[src/rtl/canny_pkg.sv]
// Shared definitions for the Canny pipeline: pixel width, window width and
// the handshake state encoding used by the window generator and gradient stage.
package canny_pkg;

  localparam int PIX_W = 24;
  localparam int WIN_W = 9 * PIX_W;

  typedef enum logic [1:0] {
    ST_ACCEPT  = 2'd0,
    ST_HOLD    = 2'd1,
    ST_RELEASE = 2'd2
  } win_state_e;

  function automatic int win_bits(input int pix_w);
    return 9 * pix_w;
  endfunction

endpackage

[src/rtl/line_buffer.sv]
// One-row delay line: a shift register of DEPTH samples that advances only
// when shift_en is high, so dout is the sample accepted DEPTH accepts ago.
module line_buffer #(
  parameter int DEPTH = 8,
  parameter int WIDTH = 24
) (
  input  logic             clock,
  input  logic             shift_en,
  input  logic [WIDTH-1:0] din,
  output logic [WIDTH-1:0] dout
);

  logic [WIDTH-1:0] taps [DEPTH];

  always_ff @(posedge clock) begin
    if (shift_en) begin
      taps[0] <= din;
      for (int i = 1; i < DEPTH; i++) begin
        taps[i] <= taps[i-1];
      end
    end
  end

  assign dout = taps[DEPTH-1];

endmodule

[src/rtl/window_3x3_gen.sv]
// Raster-scan 3x3 window generator: two line buffers plus a 3x3 shift window,
// handing each complete window to the gradient stage with an Enable/done handshake.
module window_3x3_gen
  import canny_pkg::*;
#(
  parameter int PIX_W = canny_pkg::PIX_W,
  parameter int IMG_W = 8,
  parameter int IMG_H = 8
) (
  input  logic                       Clock,
  input  logic                       reset,
  input  logic [PIX_W-1:0]           pixel_in,
  input  logic                       in_valid,
  output logic                       in_ready,
  output logic [win_bits(PIX_W)-1:0] A,
  output logic                       Enable,
  input  logic                       done,
  output logic                       frame_done
);

  localparam int CW = $clog2(IMG_W);
  localparam int RW = $clog2(IMG_H);
  localparam logic [CW-1:0] C_LAST = CW'(IMG_W - 1);
  localparam logic [RW-1:0] R_LAST = RW'(IMG_H - 1);
  localparam logic [CW-1:0] C_MIN  = CW'(2);
  localparam logic [RW-1:0] R_MIN  = RW'(2);

  win_state_e                     state;
  logic [CW-1:0]                  col;
  logic [RW-1:0]                  row;
  logic [PIX_W-1:0]               row1_px;
  logic [PIX_W-1:0]               row2_px;
  logic [2:0][2:0][PIX_W-1:0]     win;
  logic [2:0][2:0][PIX_W-1:0]     win_nxt;
  logic                           accept;

  assign accept = in_valid && in_ready;

  line_buffer #(.DEPTH(IMG_W), .WIDTH(PIX_W)) u_lb_row1 (
    .clock    (Clock),
    .shift_en (accept),
    .din      (pixel_in),
    .dout     (row1_px)
  );

  line_buffer #(.DEPTH(IMG_W), .WIDTH(PIX_W)) u_lb_row2 (
    .clock    (Clock),
    .shift_en (accept),
    .din      (row1_px),
    .dout     (row2_px)
  );

  // Window shifts left; the new rightmost column is (r-2, r-1, r) at column c.
  always_comb begin
    win_nxt = win;
    for (int i = 0; i < 3; i++) begin
      win_nxt[i][0] = win[i][1];
      win_nxt[i][1] = win[i][2];
    end
    win_nxt[0][2] = row2_px;
    win_nxt[1][2] = row1_px;
    win_nxt[2][2] = pixel_in;
  end

  // Line buffers are never cleared: the row/column gate below keeps stale rows out of A.
  always_ff @(posedge Clock) begin
    if (reset) begin
      state      <= ST_ACCEPT;
      col        <= '0;
      row        <= '0;
      A          <= '0;
      Enable     <= 1'b0;
      frame_done <= 1'b0;
      in_ready   <= 1'b1;
    end else begin
      frame_done <= 1'b0;
      unique case (state)
        ST_ACCEPT: begin
          if (accept) begin
            win <= win_nxt;
            col <= (col == C_LAST) ? '0 : col + 1'b1;
            if (col == C_LAST) begin
              row <= (row == R_LAST) ? '0 : row + 1'b1;
            end
            if (row >= R_MIN && col >= C_MIN) begin
              A          <= win_nxt;
              Enable     <= 1'b1;
              in_ready   <= 1'b0;
              frame_done <= (row == R_LAST) && (col == C_LAST);
              state      <= ST_HOLD;
            end
          end
        end
        ST_HOLD: begin
          if (done) begin
            Enable <= 1'b0;
            state  <= ST_RELEASE;
          end
        end
        ST_RELEASE: begin
          in_ready <= 1'b1;
          state    <= ST_ACCEPT;
        end
        default: begin
          Enable   <= 1'b0;
          in_ready <= 1'b1;
          state    <= ST_ACCEPT;
        end
      endcase
    end
  end

endmodule

[config.mk]
export PLATFORM = asap7
export DESIGN_NAME = window_3x3_gen
export DESIGN_NICKNAME = d
export VERILOG_FILES = /design/src/rtl/canny_pkg.sv /design/src/rtl/line_buffer.sv /design/src/rtl/window_3x3_gen.sv
export SDC_FILE = /design/constraint.sdc
export NUM_CORES = 1
export LEC_CHECK = 0
export BUFFER_PORTS_ARGS = -buffer_cell BUFx3_ASAP7_75t_R
export CAP_MARGIN = 20
export CORE_MARGIN = 1.5
export CORE_UTILIZATION = 35
export CORNER = BC
export CTS_BUF_LIST = BUFx4_ASAP7_75t_R BUFx8_ASAP7_75t_R
export CTS_CLUSTER_DIAMETER = 30
export DETAILED_ROUTE_END_ITERATION = 10
export PLACE_DENSITY = 0.65
export REMOVE_ABC_BUFFERS = 1
export SLEW_MARGIN = 15
export SYNTH_ARGS = -nofsm -noshare
export SYNTH_HDL_FRONTEND = slang
export SYNTH_SLANG_ARGS = --single-unit
[constraint.sdc]
# times in ps, capacitances in fF
create_clock -name Clock -period 600 [get_ports Clock]
set_input_delay 0 -clock Clock [delete_from_list [all_inputs] [get_ports Clock]]
set_output_delay 0 -clock Clock [all_outputs]
set_load 2 [all_outputs]
==> Word level (Yosys, flattened, before mapping) <==
Memories as Yosys holds them, arrays and structs flattened.
Index checks and enable logic that the tools add are counted.
{ "totals": {"reg_bits": 371, "mem_bits_rw": 384, "inputBits": 28, "wordCells": 59, "n_memories": 2} }
{ "classes": {"addsub": 2, "order_cmp": 2, "n_eq_ne": 7, "n_mux": 15, "bitwise_logic": 6, "reduce_logical": 12} }
{ "mem_list": {"columns": ["memory", "depth", "word_bits", "read_ports", "rd_ports_with_merged_regs", "write_ports", "line_no", "text"], "rows": [
  ["u_lb_row1.taps", 8, 24, 8, 0, 8, "line_buffer.sv:13", "logic [WIDTH-1:0] taps [DEPTH];"],
  ["u_lb_row2.taps", 8, 24, 8, 0, 8, "line_buffer.sv:13", null]
]} }
{ "op_table": {"columns": ["op", "n"], "rows": [
  ["AND reduction 3 bit", 5],
  ["two-way mux 1 bit", 7],
  ["adder 3 x 1 -> 3 bit (second input constant)", 2],
  ["== test 3 bit (second input constant)", 2],
  [">= comparator 3 x 2 -> 1 bit (second input constant)", 2],
  ["two-way mux 2 bit", 3],
  ["two-way mux 3 bit", 2],
  ["inequality test 2 bit (second input constant)", 3],
  ["NOT 1 bit", 6],
  ["one-hot mux 2 bit (2 select lines)", 1],
  ["AND reduction 4 bit", 1],
  ["OR reduction 4 bit", 1],
  ["logical AND 1 bit", 3],
  ["one-hot mux 1 bit (3 select lines)", 1],
  ["== test 2 x 1 -> 1 bit (second input constant)", 1],
  ["== test 2 bit (second input constant)", 1],
  ["zero test 2 bit", 1],
  ["one-hot mux 1 bit (2 select lines)", 1],
  ["AND reduction 2 bit", 1]
]} }

==> Longest topological paths before layout <==
Gate-level depths: netlist of the first run.
{ "depth": {"word_depth": 5, "ltp_mapped": 8} }

==> Modules after synthesis <==
A second synthesis of the first run with hierarchy kept.
{ "hier_totals": {"hier_cells": 3223, "area_unflattened_um2": 420.546} }
{ "modules_own_cells": {"columns": ["module", "instances", "cells_per_inst", "area_per_inst_um2"], "rows": [
  ["line_buffer", 2, 811, 106.347],
  ["window_3x3_gen", 1, 1601, 207.852]
]} }

==> Least setup slack after synthesis of the first run <==
Ideal clock, no wire load.
{ "synth_timing": {"path_kind": "flip-flop to flip-flop", "start": "reg col[2]", "end": "reg A[100]", "t_arrival_ps": 187.4, "t_required_ps": 584.8, "setup_slack_ps": 397.4, "stages_incl_launch_ff": 8, "synth_period_minus_slack_ps": 202.6, "path_cell_list": "DFFHQNx1 > AO22x1 > OR4x1 > BUFx4f > BUFx6f > BUFx6f > NAND2x1 > OA211x2"} }
{ "synth_between": {"elab_chain_len": 3} }
{ "synth_lines": {"columns": ["item", "line_no", "text"], "rows": [
  ["start, declared", "window_3x3_gen.sv:29", "logic [CW-1:0] col;"],
  ["start signal, assigned", "window_3x3_gen.sv:81", "col <= (col == C_LAST) ? '0 : col + 1'b1;"],
  [">= comparator 3 x 2 -> 1 bit", "window_3x3_gen.sv:85", "if (row >= R_MIN && col >= C_MIN) begin"],
  ["logical AND 1 bit", "window_3x3_gen.sv:85", null],
  ["AND reduction 3 bit (no line)", null, null],
  ["end signal, assigned", "window_3x3_gen.sv:86", "A <= win_nxt;"],
  ["end, declared", "window_3x3_gen.sv:15", "output logic [win_bits(PIX_W)-1:0] A,"]
]} }
Every way passes these cells.
A chain may end at the register's enable or synchronous reset.

==> Worst setup path in the final report of the first run <==
{ "layout_timing": {"start": "reg in_ready", "end": "out in_ready"} }
{ "layout_rtl": {"columns": ["item", "line_no", "text"], "rows": [
  ["start, declared", "window_3x3_gen.sv:14", "output logic in_ready,"],
  ["start signal, assigned", "window_3x3_gen.sv:74", "in_ready <= 1'b1;"],
  ["start signal, assigned", "window_3x3_gen.sv:88", "in_ready <= 1'b0;"],
  ["start signal, assigned", "window_3x3_gen.sv:101", "in_ready <= 1'b1;"]
]} }
No word-level cell between the ends.

==> flow_results.xml, run 1 <==
<?xml version="1.0" encoding="UTF-8"?>
<metrics>
  <group name="floorplan">
    <metric name="floorplan_core_area" unit="µm²">1150</metric>
    <metric name="fp.dieH" unit="µm">37.1</metric>
    <metric name="die-area" unit="µm²">1380</metric>
    <metric name="die-width" unit="µm">37.1</metric>
    <metric name="floorplan.rows" unit="">125</metric>
    <metric name="effective_utilization_at_floorplan" unit="">0.354</metric>
    <metric name="top_level_ports" unit="">247</metric>
  </group>
  <group name="pwr">
    <metric name="power.clock.fraction" unit="">0.367</metric>
    <metric name="intPower" unit="W">0.00348</metric>
    <metric name="net-switching-power" unit="W">0.00107</metric>
    <metric name="power.share.switching" unit="">0.235</metric>
    <metric name="power.combinational.fraction" unit="">0.102</metric>
    <metric name="irDropWorstVdd" unit="µV">2390</metric>
    <metric name="pwr_density_cell" unit="nW/µm²">9860</metric>
    <metric name="cellLeakagePower" unit="nW">293</metric>
    <metric name="seq_power_share" unit="">0.531</metric>
  </group>
  <group name="placed_design">
    <metric name="final_weighted_congestion_in_routability_driven_placement" unit="">0.515</metric>
    <metric name="portBuffers" unit="">246</metric>
    <metric name="place.detailed.hpwl" unit="mm">4.27</metric>
    <metric name="place_ws" unit="ps">284</metric>
  </group>
  <group name="status">
    <metric name="run_status" unit="">complete, no violations</metric>
  </group>
  <group name="sta">
    <metric name="setup-violations-final" unit="">0</metric>
    <metric name="hold_viol" unit="">0</metric>
    <metric name="period_share" unit="">0.605</metric>
    <metric name="fin_ws" unit="ps">237</metric>
    <metric name="rsz0062_at_grt" unit="">no</metric>
    <metric name="timing.slew.headroom" unit="">0.00608</metric>
    <metric name="fmax" unit="GHz">2.76</metric>
    <metric name="timing_max_transition_violations_final" unit="">0</metric>
    <metric name="whs" unit="ps">8.30</metric>
    <metric name="clock-skew-final" unit="ps">5.22</metric>
    <metric name="timing.final.crit_period" unit="ps">363</metric>
    <metric name="worstMarginPinSlew" unit="ps">318</metric>
  </group>
  <group name="min_path">
    <metric name="whs_endpoint" unit="">in_ready</metric>
    <metric name="hp-start" unit="">reset</metric>
    <metric name="worst_hold_path.num_cells" unit="">7</metric>
    <metric name="min-delay-path-class" unit="">in2reg</metric>
  </group>
  <group name="finish">
    <metric name="synthToLayoutAreaGrowth" unit="%">13.3</metric>
    <metric name="area.sequential" unit="µm²">220</metric>
    <metric name="nNetsFinal" unit="">3257</metric>
    <metric name="num-fill-cells" unit="">5269</metric>
    <metric name="fraction_of_final_layout_cells_sized_beyond_drive_strength_1" unit="">0.321</metric>
    <metric name="area_taken_by_multi_input_logic_gates" unit="µm²">152</metric>
    <metric name="final_common_cell" unit="">DFFHQNx1_ASAP7_75t_R</metric>
    <metric name="antenna_cells_inserted" unit="">0</metric>
    <metric name="layout.cells.most_common_list" unit="">755 x DFFHQNx1_ASAP7_75t_R, 413 x NAND2x1_ASAP7_75t_R, 413 x INVx1_ASAP7_75t_R</metric>
  </group>
  <group name="yosys">
    <metric name="synth-seq-cells" unit="">755</metric>
    <metric name="synth_warnings" unit="">1</metric>
    <metric name="ys_dominant_reg_cell" unit="">DFFHQNx1_ASAP7_75t_R</metric>
    <metric name="synth_sequential_area_ratio" unit="">0.541</metric>
    <metric name="netlist_instances" unit="">2919</metric>
    <metric name="synthesis.area_per_instance" unit="µm²">0.140</metric>
    <metric name="post_synth_design_cell_area" unit="µm²">407</metric>
    <metric name="synth.lib_cells_used.distinct" unit="">24</metric>
    <metric name="async_reset_ff_frac" unit="">0</metric>
  </group>
  <group name="global_routing">
    <metric name="total_global_routing_overflow" unit="">0</metric>
    <metric name="grt_max_degree" unit="">151</metric>
    <metric name="globalRouteTotalUtil" unit="">0.0614</metric>
    <metric name="first_global_vias" unit="">22312</metric>
    <metric name="grt_pass1_wl" unit="mm">11.4</metric>
  </group>
  <group name="cts">
    <metric name="clk_transition_reported_paths" unit="ps">11</metric>
    <metric name="number_of_buffers_created_by_cts" unit="">88</metric>
    <metric name="numClockSinks" unit="">755</metric>
    <metric name="cts_max_path_buffers" unit="">3</metric>
    <metric name="tritoncts" unit="">built</metric>
    <metric name="count_of_h_tree_levels_built_during_cts" unit="">3</metric>
    <metric name="clk-insertion-delay-late" unit="ps">73</metric>
    <metric name="ctsRootBufferMaster" unit="">BUFx8_ASAP7_75t_R</metric>
    <metric name="ctsResizeCount" unit="">0</metric>
  </group>
  <group name="detailed_routing">
    <metric name="remaining_drc_errors" unit="">0</metric>
    <metric name="wl_per_cell" unit="µm">1.95</metric>
    <metric name="drt_iter0_drc" unit="">714</metric>
    <metric name="ant_nets" unit="">0</metric>
    <metric name="detail_route.first_pass.iterations" unit="">4</metric>
    <metric name="detail_route.wirelength" unit="mm">7.05</metric>
    <metric name="detailroute.via_count" unit="">24036</metric>
    <metric name="vias_per_cell" unit="">6.65</metric>
  </group>
  <group name="setup_path">
    <metric name="r2r_start" unit="">in_ready</metric>
    <metric name="timing.critical_path.to_type" unit="">output port</metric>
    <metric name="start_kind" unit="">flip-flop</metric>
    <metric name="timing.setup.critical_path_class" unit="">reg2out</metric>
    <metric name="ff2ff_path_depth" unit="">5</metric>
    <metric name="worst-path-max-fanout" unit="">62</metric>
    <metric name="worstSetupStartpoint" unit="">in_ready</metric>
    <metric name="worst-endpoint-required" unit="ps">600</metric>
    <metric name="critical_path.reg2reg.endpoint" unit="">win[206]</metric>
    <metric name="reg2reg_setup_slack" unit="ps">276</metric>
    <metric name="cp.arrival" unit="ps">363</metric>
  </group>
  <group name="run">
    <metric name="cap_viol_max_count" unit="">0</metric>
  </group>
</metrics>
==> cells in the mapped netlist (3+ instances only) <==
| library cell | count | area [µm²] |
|---|---|---|
| AND2x2_ASAP7_75t_R | 18 | 1.57 |
| OR3x1_ASAP7_75t_R | 7 | 0.612 |
| OAI21x1_ASAP7_75t_R | 4 | 0.467 |
| NAND2x1_ASAP7_75t_R | 414 | 36.2 |
| OA21x2_ASAP7_75t_R | 204 | 20.8 |
| AND3x1_ASAP7_75t_R | 293 | 25.6 |
| NOR2x1_ASAP7_75t_R | 24 | 2.10 |
| BUFx6f_ASAP7_75t_R | 6 | 0.875 |
| OR2x2_ASAP7_75t_R | 10 | 0.875 |
| BUFx2_ASAP7_75t_R | 187 | 13.6 |
| OR5x1_ASAP7_75t_R | 3 | 0.350 |
| OA211x2_ASAP7_75t_R | 217 | 25.3 |
| BUFx3_ASAP7_75t_R | 27 | 2.36 |
| AOI21x1_ASAP7_75t_R | 288 | 33.6 |
| INVx1_ASAP7_75t_R | 415 | 18.2 |
| DFFHQNx1_ASAP7_75t_R | 755 | 220 |
| AO21x1_ASAP7_75t_R | 38 | 3.32 |
==> registers in the layout, indices dropped and copies added (netlist names) <==
name and cells:
A 216, u_lb_row1.taps 192, u_lb_row2.taps 192, win 144
col 3, row 3, state 2, Enable 1
frame_done 1, in_ready 1
==> routing by layer <==
metal	wire length (µm)	vias to the layer above	GRT usage
M1	-	10095	-
M5	247	0	0.0177
M4	410	269	0.0179
M7	0	-	0
M6	0	0	0
M3	3250	699	0.115
M2	3140	12973	0.150
==> worst max-delay path, stage by stage, from the launching register on <==
cell                  delay [ps]
DFFHQNx1_ASAP7_75t_R          59
INVx3_ASAP7_75t_R             41
BUFx3_ASAP7_75t_R             51
BUFx16f_ASAP7_75t_R           27
BUFx3_ASAP7_75t_R             35
==> how the worst max path moves through the flow <==
stage	end	slack (ps)
6_report	in_ready	237
5_1_grt	in_ready	251
4_1_cts	in_ready	254
3_5_place_dp	frame_done	284
3_3_place_gp	u_lb_row2.taps[7][18]	289
2_1_floorplan	frame_done	-2187
==> cells by family after synthesis <==
kind of cell              after synthesis  synth area share
buffers and inverters                 637            0.0866
xor gates and xnor gates                2          0.000788
AOI/OAI and AO/OA                     752             0.205
DFF                                   755             0.541
and+or+nand+nor                       773             0.167
==> through the flow <==
stage	std cells	power, W	cell area, µm²	setup TNS [ps]	utilization
after floorplan	2697	0.00290	390	-908898	-
after global placement	3291	0.00291	425	0	0.369
after detailed placement	3291	0.00292	425	0	0.369
after CTS	3609	0.00458	460	0	0.400
after global routing	3612	0.00469	461	0	0.401
final	3612	0.00455	461	0	0.401
==> power groups by stage <==
| stage | Clock, W | Combinational [W] | Sequential [W] |
|---|---|---|---|
| finish | 0.00167 | 0.000464 | 0.00242 |
| global route | 0.00176 | 0.000493 | 0.00243 |
| CTS | 0.00170 | 0.000466 | 0.00242 |
| detailed placement | 0 | 0.000439 | 0.00248 |
| global placement | 0 | 0.000435 | 0.00248 |
| floorplan | 0 | 0.000430 | 0.00247 |
==> final cells by class <==
type                       instances  area share
inverter                         415      0.0395
clock buffer                     142      0.0494
tap                              313      0.0198
clock inverter                    18     0.00291
timing repair buffer             442      0.0816
multi-input combinational       1527       0.330
sequential                       755       0.477
==> timing repair <==
action / 4_1_cts / 5_1_grt
endpoints found under the hold margin: 123 / 0
hold buffers: 158 / 0
setup buffers: 0 / 0
Power figures use the tool's default switching activity.
==> run 2: changes to the inputs <==
--- a/config.mk
+++ b/config.mk
@@ -13,7 +13,7 @@
 export CTS_BUF_LIST = BUFx4_ASAP7_75t_R BUFx8_ASAP7_75t_R
 export CTS_CLUSTER_DIAMETER = 30
 export DETAILED_ROUTE_END_ITERATION = 10
-export PLACE_DENSITY = 0.65
+export PLACE_DENSITY = 0.67
 export REMOVE_ABC_BUFFERS = 1
 export SLEW_MARGIN = 15
 export SYNTH_ARGS = -nofsm -noshare
==> constraint.sdc (replaced) <==
# times in ps, capacitances in fF
create_clock -name Clock -period 313 [get_ports Clock]
set_input_delay 0 -clock Clock [delete_from_list [all_inputs] [get_ports Clock]]
set_output_delay 0 -clock Clock [all_outputs]
set_load 2 [all_outputs]
==> run 2 against run 1 <==
  * Clock skew down 0.069 ps
  * Total power up 91%
  * Core utilization grew 0.28 points
  * Flip-flop and latch count unchanged
  * Count of clock-buffer cells in the layout decreased by 4
  * Via count up 0.58%
  * Final cell count rose by 0.86%
  * Clock power increased by 88%
  * Highest routed layer is now M7
==> flow_results.xml, run 2 (same netlist as run 1, synthesis figures left out) <==
<?xml version="1.0" encoding="UTF-8"?>
<metrics>
  <group name="setup_path">
    <metric name="cp_slowest_stage_delay" unit="ps">56</metric>
    <metric name="r2r_start" unit="">col[2]</metric>
    <metric name="cp.arrival" unit="ps">322</metric>
    <metric name="reg2reg_setup_slack" unit="ps">52</metric>
    <metric name="worst-endpoint-required" unit="ps">374</metric>
    <metric name="start_kind" unit="">flip-flop</metric>
    <metric name="critical_path.reg2reg.endpoint" unit="">A[43]</metric>
    <metric name="timing.critical_path.cells" unit="">AO22x1 -&gt; OR4x2 -&gt; BUFx6f -&gt; NAND2x1 -&gt; OA211x2</metric>
    <metric name="worst-path-max-fanout" unit="">59</metric>
    <metric name="ff2ff_path_depth" unit="">5</metric>
    <metric name="slowest_stage" unit="">OR4x2_ASAP7_75t_R</metric>
    <metric name="timing.setup.critical_path_class" unit="">reg2reg</metric>
    <metric name="timing.critical_path.to_type" unit="">flip-flop</metric>
  </group>
  <group name="finish">
    <metric name="fraction_of_final_layout_cells_sized_beyond_drive_strength_1" unit="">0.327</metric>
    <metric name="final_common_cell" unit="">DFFHQNx1_ASAP7_75t_R</metric>
    <metric name="finish.cell_count_without_fillers" unit="">3643</metric>
    <metric name="largest-register" unit="">A</metric>
    <metric name="antenna_cells_inserted" unit="">0</metric>
    <metric name="largest_registers" unit="">A (216), u_lb_row1.taps (192), u_lb_row2.taps (192)</metric>
    <metric name="synthToLayoutAreaGrowth" unit="%">14.1</metric>
    <metric name="nNetsFinal" unit="">3294</metric>
    <metric name="post-route-cell-area" unit="µm²">465</metric>
    <metric name="largest_reg_flops" unit="">216</metric>
    <metric name="layout.cells.most_common_list" unit="">755 x DFFHQNx1_ASAP7_75t_R, 413 x NAND2x1_ASAP7_75t_R, 413 x INVx1_ASAP7_75t_R</metric>
  </group>
  <group name="status">
    <metric name="run_status" unit="">complete, no violations</metric>
  </group>
  <group name="sta">
    <metric name="rsz0062_at_grt" unit="">no</metric>
    <metric name="worstMarginPinSlew" unit="ps">275</metric>
    <metric name="clock-skew-final" unit="ps">5.15</metric>
    <metric name="hold_viol" unit="">0</metric>
    <metric name="timing.slew.headroom" unit="">0.140</metric>
    <metric name="setup-violations-final" unit="">0</metric>
    <metric name="final.setup.tns" unit="ps">0</metric>
    <metric name="fmax" unit="GHz">3.83</metric>
    <metric name="timing_max_transition_violations_final" unit="">0</metric>
    <metric name="timing.final.crit_period" unit="ps">261</metric>
    <metric name="period_share" unit="">0.834</metric>
  </group>
  <group name="placed_design">
    <metric name="portBuffers" unit="">246</metric>
    <metric name="place.detailed.hpwl" unit="mm">4.59</metric>
    <metric name="post_dp_cell_area" unit="µm²">429</metric>
    <metric name="final_weighted_congestion_in_routability_driven_placement" unit="">0.523</metric>
    <metric name="place_inst" unit="">3328</metric>
  </group>
  <group name="cts">
    <metric name="hold_buffers" unit="">161</metric>
    <metric name="clk_transition_reported_paths" unit="ps">13</metric>
    <metric name="ctsRootBufferMaster" unit="">BUFx8_ASAP7_75t_R</metric>
    <metric name="number_of_buffers_created_by_cts" unit="">87</metric>
    <metric name="ctsResizeCount" unit="">0</metric>
    <metric name="clk-insertion-delay-late" unit="ps">72</metric>
    <metric name="count_of_h_tree_levels_built_during_cts" unit="">3</metric>
    <metric name="cts_max_path_buffers" unit="">3</metric>
    <metric name="tritoncts" unit="">built</metric>
    <metric name="numClockSinks" unit="">755</metric>
    <metric name="cts_setup_buffers" unit="">0</metric>
  </group>
  <group name="floorplan">
    <metric name="fp.dieH" unit="µm">37.1</metric>
    <metric name="floorplan_core_area" unit="µm²">1150</metric>
    <metric name="die-width" unit="µm">37.1</metric>
    <metric name="floorplan.rows" unit="">125</metric>
    <metric name="top_level_ports" unit="">247</metric>
    <metric name="die-area" unit="µm²">1380</metric>
    <metric name="effective_utilization_at_floorplan" unit="">0.354</metric>
  </group>
  <group name="global_routing">
    <metric name="first_global_vias" unit="">22765</metric>
    <metric name="grt_pass1_wl" unit="mm">11.6</metric>
    <metric name="grt_max_degree" unit="">128</metric>
    <metric name="globalRouteTotalUtil" unit="">0.0624</metric>
    <metric name="total_global_routing_overflow" unit="">0</metric>
  </group>
  <group name="detailed_routing">
    <metric name="detail_route.wirelength" unit="mm">7.15</metric>
    <metric name="ant_nets" unit="">0</metric>
    <metric name="detailroute.via_count" unit="">24176</metric>
    <metric name="remaining_drc_errors" unit="">0</metric>
    <metric name="detail_route.first_pass.iterations" unit="">4</metric>
    <metric name="vias_per_cell" unit="">6.64</metric>
    <metric name="drt_iter0_drc" unit="">769</metric>
    <metric name="wl_per_cell" unit="µm">1.96</metric>
  </group>
  <group name="pwr">
    <metric name="seq_power_share" unit="">0.534</metric>
    <metric name="cellLeakagePower" unit="nW">298</metric>
    <metric name="pwr_density_cell" unit="nW/µm²">18700</metric>
    <metric name="irDropWorstVdd" unit="µV">4980</metric>
    <metric name="power.clock.fraction" unit="">0.361</metric>
    <metric name="power.share.switching" unit="">0.234</metric>
    <metric name="intPower" unit="W">0.00665</metric>
    <metric name="power.combinational.fraction" unit="">0.105</metric>
    <metric name="net-switching-power" unit="W">0.00203</metric>
  </group>
  <group name="run">
    <metric name="cap_viol_max_count" unit="">0</metric>
  </group>
  <group name="min_path">
    <metric name="worst_hold_path.num_cells" unit="">7</metric>
    <metric name="min-delay-path-class" unit="">in2reg</metric>
    <metric name="whs_endpoint" unit="">in_ready</metric>
    <metric name="hp-start" unit="">reset</metric>
  </group>
</metrics>
run 2: cell types whose count changed in the layout (fill, tap and decap cells not counted):
| cell | change |
|---|---|
| INVx6_ASAP7_75t_R | -1 |
| INVx4_ASAP7_75t_R | -1 |
| BUFx16f_ASAP7_75t_R | -2 |
| INVx3_ASAP7_75t_R | -2 |
| INVx2_ASAP7_75t_R | +3 |
| BUFx6f_ASAP7_75t_R | +20 |
| BUFx4_ASAP7_75t_R | -5 |
| BUFx3_ASAP7_75t_R | +17 |
| BUFx8_ASAP7_75t_R | +1 |
| INVx5_ASAP7_75t_R | -2 |
| BUFx2_ASAP7_75t_R | +3 |
run 2: power by group through the flow:
stage          sequential [W]  combinational [W]  clock [W]
6_report              0.00463           0.000911    0.00314
5_1_grt               0.00466           0.000967    0.00330
4_1_cts               0.00464           0.000918    0.00319
3_5_place_dp          0.00475           0.000866          0
3_3_place_gp          0.00475           0.000858          0
2_1_floorplan         0.00474           0.000825          0
run 2: worst max path at each step:
stage,end,slack (ps),startpoint
after floorplan,frame_done,-2474,in_ready
after global placement,A[143],57,col[2]
after detailed placement,A[192],54,col[2]
final,A[43],52,col[2]
after global routing,in_ready,42,in_ready
after CTS,in_ready,51,in_ready
run 2: metal layers:
metal | vias up | wire [µm] | global-route usage
M5 | 2 | 224 | 0.0139
M7 | - | 17 | 0.00372
M6 | 2 | 11 | 0.00254
M2 | 12966 | 3090 | 0.148
M4 | 287 | 391 | 0.0160
M3 | 756 | 3420 | 0.122
M1 | 10163 | - | -
run 2: critical path: cells and delay by family, from the launching register on:
| family | cells | cell delay [ps] |
|---|---|---|
| compound gates | 2 | 53 |
| simple gates | 2 | 75 |
| flops | 1 | 50 |
| buf+inv | 1 | 38 |
run 2: cell type report:
type / count / area [µm²]
fill: 5285 / 685
sequential: 755 / 220
multi-input combinational: 1527 / 152
timing repair buffer: 480 / 41.7
clock buffer: 138 / 22.5
inverter: 415 / 18.2
tap: 313 / 9.13
clock inverter: 15 / 0.962
run 2: metrics by stage:
step	setup slack, ps	utilization	hold slack (ps)	power, W
after detailed placement	54.0	0.373	15.0	0.00561
after global routing	41.6	0.404	6.16	0.00892
after floorplan	-2474	-	-3.65	0.00556
after global placement	57.0	0.373	14.8	0.00560
after CTS	51.4	0.404	0.685	0.00874
final	52.0	0.404	9.21	0.00868
==> run 3: changes to the inputs <==
--- a/config.mk
+++ b/config.mk
@@ -5,6 +5,7 @@
 export SDC_FILE = /design/constraint.sdc
 export NUM_CORES = 1
 export LEC_CHECK = 0
+export ABC_AREA = 1
 export BUFFER_PORTS_ARGS = -buffer_cell BUFx3_ASAP7_75t_R
 export CAP_MARGIN = 20
 export CORE_MARGIN = 1.5
@@ -13,7 +14,7 @@
 export CTS_BUF_LIST = BUFx4_ASAP7_75t_R BUFx8_ASAP7_75t_R
 export CTS_CLUSTER_DIAMETER = 30
 export DETAILED_ROUTE_END_ITERATION = 10
-export PLACE_DENSITY = 0.67
+export PLACE_DENSITY = 0.65
 export REMOVE_ABC_BUFFERS = 1
 export SLEW_MARGIN = 15
 export SYNTH_ARGS = -nofsm -noshare
==> constraint.sdc (replaced) <==
# times in ps, capacitances in fF
create_clock -name Clock -period 260 [get_ports Clock]
set_input_delay 0 -clock Clock [delete_from_list [all_inputs] [get_ports Clock]]
set_output_delay 0 -clock Clock [all_outputs]
set_load 2 [all_outputs]
==> run 3 against run 2 <==
  * The run now ends with max-slew violations, negative setup slack unresolved
  * Sequential power grew 21%
  * Register-to-register slack lost 67 ps
  * Synthesized cell count up 13%
  * Via count up 5.4%
  * Wire length rose by 9.2%
  * Worst hold slack got worse by 2.9 ps
  * Synthesized area grew 5.4%
  * Setup slack worse by 67 ps
  * Core utilization is 0.14 points lower
  * Count of clock-buffer cells in the layout increased by 3
  * Non-clock buffer count increased by 17
  * Critical path type unchanged
  * Highest routed layer is now M5
==> flow_results.xml, run 3 <==
<?xml version="1.0" encoding="UTF-8"?>
<metrics>
  <group name="yosys">
    <metric name="synth_top_area_cell" unit="">DFFHQNx1_ASAP7_75t_R</metric>
    <metric name="synth_largest_type_area_fraction" unit="">0.513</metric>
    <metric name="synth_warnings" unit="">1</metric>
    <metric name="synth-compound-area-share" unit="">0.248</metric>
    <metric name="synth-seq-cells" unit="">755</metric>
    <metric name="ys_top_cells_by_count" unit="">755 x DFFHQNx1_ASAP7_75t_R, 562 x INVx1_ASAP7_75t_R, 533 x AO21x1_ASAP7_75t_R</metric>
    <metric name="dominant_combinational_cell_family_by_area_after_synthesis" unit="">compound AO/OA/AOI/OAI gates</metric>
    <metric name="synthTopCellsByArea" unit="">DFFHQNx1_ASAP7_75t_R 51%, AO21x1_ASAP7_75t_R 11%, NOR2x1_ASAP7_75t_R 9.4%, OAI21x1_ASAP7_75t_R 7.8%, AOI21x1_ASAP7_75t_R 6.0%</metric>
    <metric name="post_synth_design_cell_area" unit="µm²">429</metric>
    <metric name="synthesis.area_per_instance" unit="µm²">0.131</metric>
    <metric name="async_reset_ff_frac" unit="">0</metric>
    <metric name="ys_dominant_reg_cell" unit="">DFFHQNx1_ASAP7_75t_R</metric>
    <metric name="synthSimpleGateAreaFrac" unit="">0.143</metric>
    <metric name="netlist_instances" unit="">3285</metric>
    <metric name="synthMostInstantiatedCell" unit="">DFFHQNx1_ASAP7_75t_R</metric>
    <metric name="synth.lib_cells_used.distinct" unit="">18</metric>
    <metric name="post_synth_xor_area_fraction" unit="">0.000748</metric>
    <metric name="synth_fa_ha_area_frac" unit="">0</metric>
    <metric name="synth_sequential_area_ratio" unit="">0.513</metric>
  </group>
  <group name="sta">
    <metric name="worstMarginPinSlew" unit="ps">345</metric>
    <metric name="timing_max_transition_violations_final" unit="">34</metric>
    <metric name="timing.slew.headroom" unit="">-0.0780</metric>
    <metric name="fin_ws" unit="ps">-15.5</metric>
    <metric name="period_share" unit="">1.06</metric>
    <metric name="fmax" unit="GHz">3.63</metric>
    <metric name="rsz0062_at_grt" unit="">no</metric>
    <metric name="whs" unit="ps">6.33</metric>
    <metric name="clock-skew-final" unit="ps">6.59</metric>
    <metric name="setup-violations-final" unit="">19</metric>
    <metric name="hold_viol" unit="">0</metric>
    <metric name="timing.final.crit_period" unit="ps">276</metric>
  </group>
  <group name="pwr">
    <metric name="irDropWorstVdd" unit="µV">6290</metric>
    <metric name="seq_power_share" unit="">0.523</metric>
    <metric name="intPower" unit="W">0.00808</metric>
    <metric name="power.combinational.fraction" unit="">0.115</metric>
    <metric name="power.clock.fraction" unit="">0.362</metric>
    <metric name="cellLeakagePower" unit="nW">300</metric>
    <metric name="pwr_density_cell" unit="nW/µm²">21700</metric>
    <metric name="power.share.switching" unit="">0.243</metric>
    <metric name="net-switching-power" unit="W">0.00259</metric>
  </group>
  <group name="finish">
    <metric name="area_taken_by_multi_input_logic_gates" unit="µm²">169</metric>
    <metric name="fraction_of_final_layout_cells_sized_beyond_drive_strength_1" unit="">0.184</metric>
    <metric name="largest_reg_flops" unit="">216</metric>
    <metric name="num-fill-cells" unit="">5802</metric>
    <metric name="final_common_cell" unit="">DFFHQNx1_ASAP7_75t_R</metric>
    <metric name="largest-register" unit="">A</metric>
    <metric name="final_core_utilization" unit="">0.403</metric>
    <metric name="synthToLayoutAreaGrowth" unit="%">14.4</metric>
    <metric name="antenna_cells_inserted" unit="">0</metric>
    <metric name="finish.cell_count_without_fillers" unit="">4046</metric>
    <metric name="area.sequential" unit="µm²">220</metric>
    <metric name="nNetsFinal" unit="">3682</metric>
    <metric name="largest_registers" unit="">A (216), u_lb_row1.taps (192), u_lb_row2.taps (192)</metric>
    <metric name="layout.cells.most_common_list" unit="">753 x DFFHQNx1_ASAP7_75t_R, 562 x INVx1_ASAP7_75t_R, 533 x AO21x1_ASAP7_75t_R</metric>
  </group>
  <group name="setup_path">
    <metric name="worst-endpoint-required" unit="ps">320</metric>
    <metric name="r2r_start" unit="">in_ready</metric>
    <metric name="start_kind" unit="">flip-flop</metric>
    <metric name="timing.critical_path.to_type" unit="">flip-flop</metric>
    <metric name="cp.arrival" unit="ps">336</metric>
    <metric name="critical_path.reg2reg.endpoint" unit="">u_lb_row2.taps[5][0]</metric>
    <metric name="worst-path-max-fanout" unit="">94</metric>
    <metric name="ff2ff_path_depth" unit="">7</metric>
    <metric name="reg2reg_setup_slack" unit="ps">-16</metric>
    <metric name="timing.setup.critical_path_class" unit="">reg2reg</metric>
  </group>
  <group name="cts">
    <metric name="clk_transition_reported_paths" unit="ps">12</metric>
    <metric name="number_of_buffers_created_by_cts" unit="">89</metric>
    <metric name="count_of_h_tree_levels_built_during_cts" unit="">3</metric>
    <metric name="clk-insertion-delay-late" unit="ps">74</metric>
    <metric name="numClockSinks" unit="">755</metric>
    <metric name="tritoncts" unit="">built</metric>
    <metric name="cts_max_path_buffers" unit="">3</metric>
    <metric name="ctsRootBufferMaster" unit="">BUFx8_ASAP7_75t_R</metric>
  </group>
  <group name="min_path">
    <metric name="min-delay-path-class" unit="">in2reg</metric>
    <metric name="worst_hold_path.num_cells" unit="">5</metric>
    <metric name="whs_endpoint" unit="">u_lb_row1.taps[1][18]</metric>
    <metric name="hp-start" unit="">in_valid</metric>
  </group>
  <group name="detailed_routing">
    <metric name="vias_per_cell" unit="">6.30</metric>
    <metric name="drt_iter0_drc" unit="">586</metric>
    <metric name="detail_route.wirelength" unit="mm">7.81</metric>
    <metric name="detailroute.via_count" unit="">25477</metric>
    <metric name="detail_route.first_pass.iterations" unit="">3</metric>
    <metric name="ant_nets" unit="">0</metric>
    <metric name="wl_per_cell" unit="µm">1.93</metric>
    <metric name="remaining_drc_errors" unit="">0</metric>
  </group>
  <group name="run">
    <metric name="cap_viol_max_count" unit="">0</metric>
  </group>
  <group name="status">
    <metric name="run_status" unit="">complete, but fails checks</metric>
    <metric name="violated_checks" unit="">max-slew violations, negative setup slack</metric>
  </group>
  <group name="floorplan">
    <metric name="die-area" unit="µm²">1450</metric>
    <metric name="die-width" unit="µm">38.0</metric>
    <metric name="top_level_ports" unit="">247</metric>
    <metric name="floorplan_core_area" unit="µm²">1220</metric>
    <metric name="effective_utilization_at_floorplan" unit="">0.352</metric>
    <metric name="fp.dieH" unit="µm">38.0</metric>
    <metric name="floorplan.rows" unit="">129</metric>
  </group>
  <group name="global_routing">
    <metric name="first_global_vias" unit="">23945</metric>
    <metric name="globalRouteTotalUtil" unit="">0.0653</metric>
    <metric name="total_global_routing_overflow" unit="">0</metric>
    <metric name="grt_pass1_wl" unit="mm">12.3</metric>
    <metric name="grt_max_degree" unit="">95</metric>
  </group>
  <group name="placed_design">
    <metric name="final_weighted_congestion_in_routability_driven_placement" unit="">0.527</metric>
    <metric name="portBuffers" unit="">246</metric>
    <metric name="place_inst" unit="">3710</metric>
    <metric name="place.detailed.hpwl" unit="mm">5.04</metric>
  </group>
</metrics>
run 3: through the flow:
stage / setup TNS [ps] / power (W) / setup WS, ps / instance area, µm²
floorplan: -1316730 / 0.00683 / -3482 / 413
global placement: 0 / 0.00688 / 17.9 / 453
detailed placement: 0 / 0.00689 / 12.3 / 453
CTS: 0 / 0.0108 / 11.4 / 489
global route: 0 / 0.0110 / 3.66 / 491
finish: -167 / 0.0107 / -15.5 / 491
run 3: layout make-up:
class / count / share of cell area
Clock buffer: 141 / 0.0464
Clock inverter: 19 / 0.00291
Inverter: 564 / 0.0504
Multi-Input combinational cell: 1747 / 0.344
Sequential cell: 755 / 0.449
Tap cell: 323 / 0.0192
Timing Repair Buffer: 497 / 0.0883
run 3: critical path: stages (launching register included):
cell	delay (ps)
DFFHQNx1_ASAP7_75t_R	41
INVx2_ASAP7_75t_R	10
NAND2x2_ASAP7_75t_R	15
INVx6_ASAP7_75t_R	7
BUFx3_ASAP7_75t_R	17
BUFx6f_ASAP7_75t_R	20
NOR2x1_ASAP7_75t_R	28
AO21x1_ASAP7_75t_R	17
run 3: power by group through the flow:
stage	Clock (W)	Combinational, W	Sequential (W)
detailed placement	0	0.00117	0.00572
global placement	0	0.00116	0.00571
global route	0.00407	0.00130	0.00561
CTS	0.00394	0.00123	0.00559
finish	0.00387	0.00123	0.00558
floorplan	0	0.00114	0.00569
run 3: repair_timing:
item	CTS	global route
setup buffers	0	10
endpoints found under the hold margin	283	0
gates resized for setup	0	13
hold buffers	165	0
endpoints found under the setup margin	0	56
run 3: worst max-delay path by stage:
stage                                 to     start
floorplan                       in_ready  in_ready
global placement                  A[190]  in_ready
detailed placement                A[159]  in_ready
CTS                             in_ready  in_ready
global route                      A[200]    row[1]
finish              u_lb_row2.taps[5][0]  in_ready
run 3: cells by family (layout without fill, tap and decap cells):
| kind of cell | after synthesis | after routing |
|---|---|---|
| DFF | 755 | 755 |
| and+or+nand+nor | 700 | 700 |
| xor gates and xnor gates | 2 | 2 |
| buffers and inverters | 783 | 1221 |
| AOI/OAI and AO/OA | 1045 | 1045 |
run 3: layer usage:
metal / wire length [µm] / vias to the layer above / track usage
M7: 0 / - / 0
M6: 0 / 0 / 0
M5: 289 / 0 / 0.0190
M4: 440 / 287 / 0.0188
M3: 3850 / 698 / 0.135
M2: 3230 / 13561 / 0.146
M1: - / 10931 / -
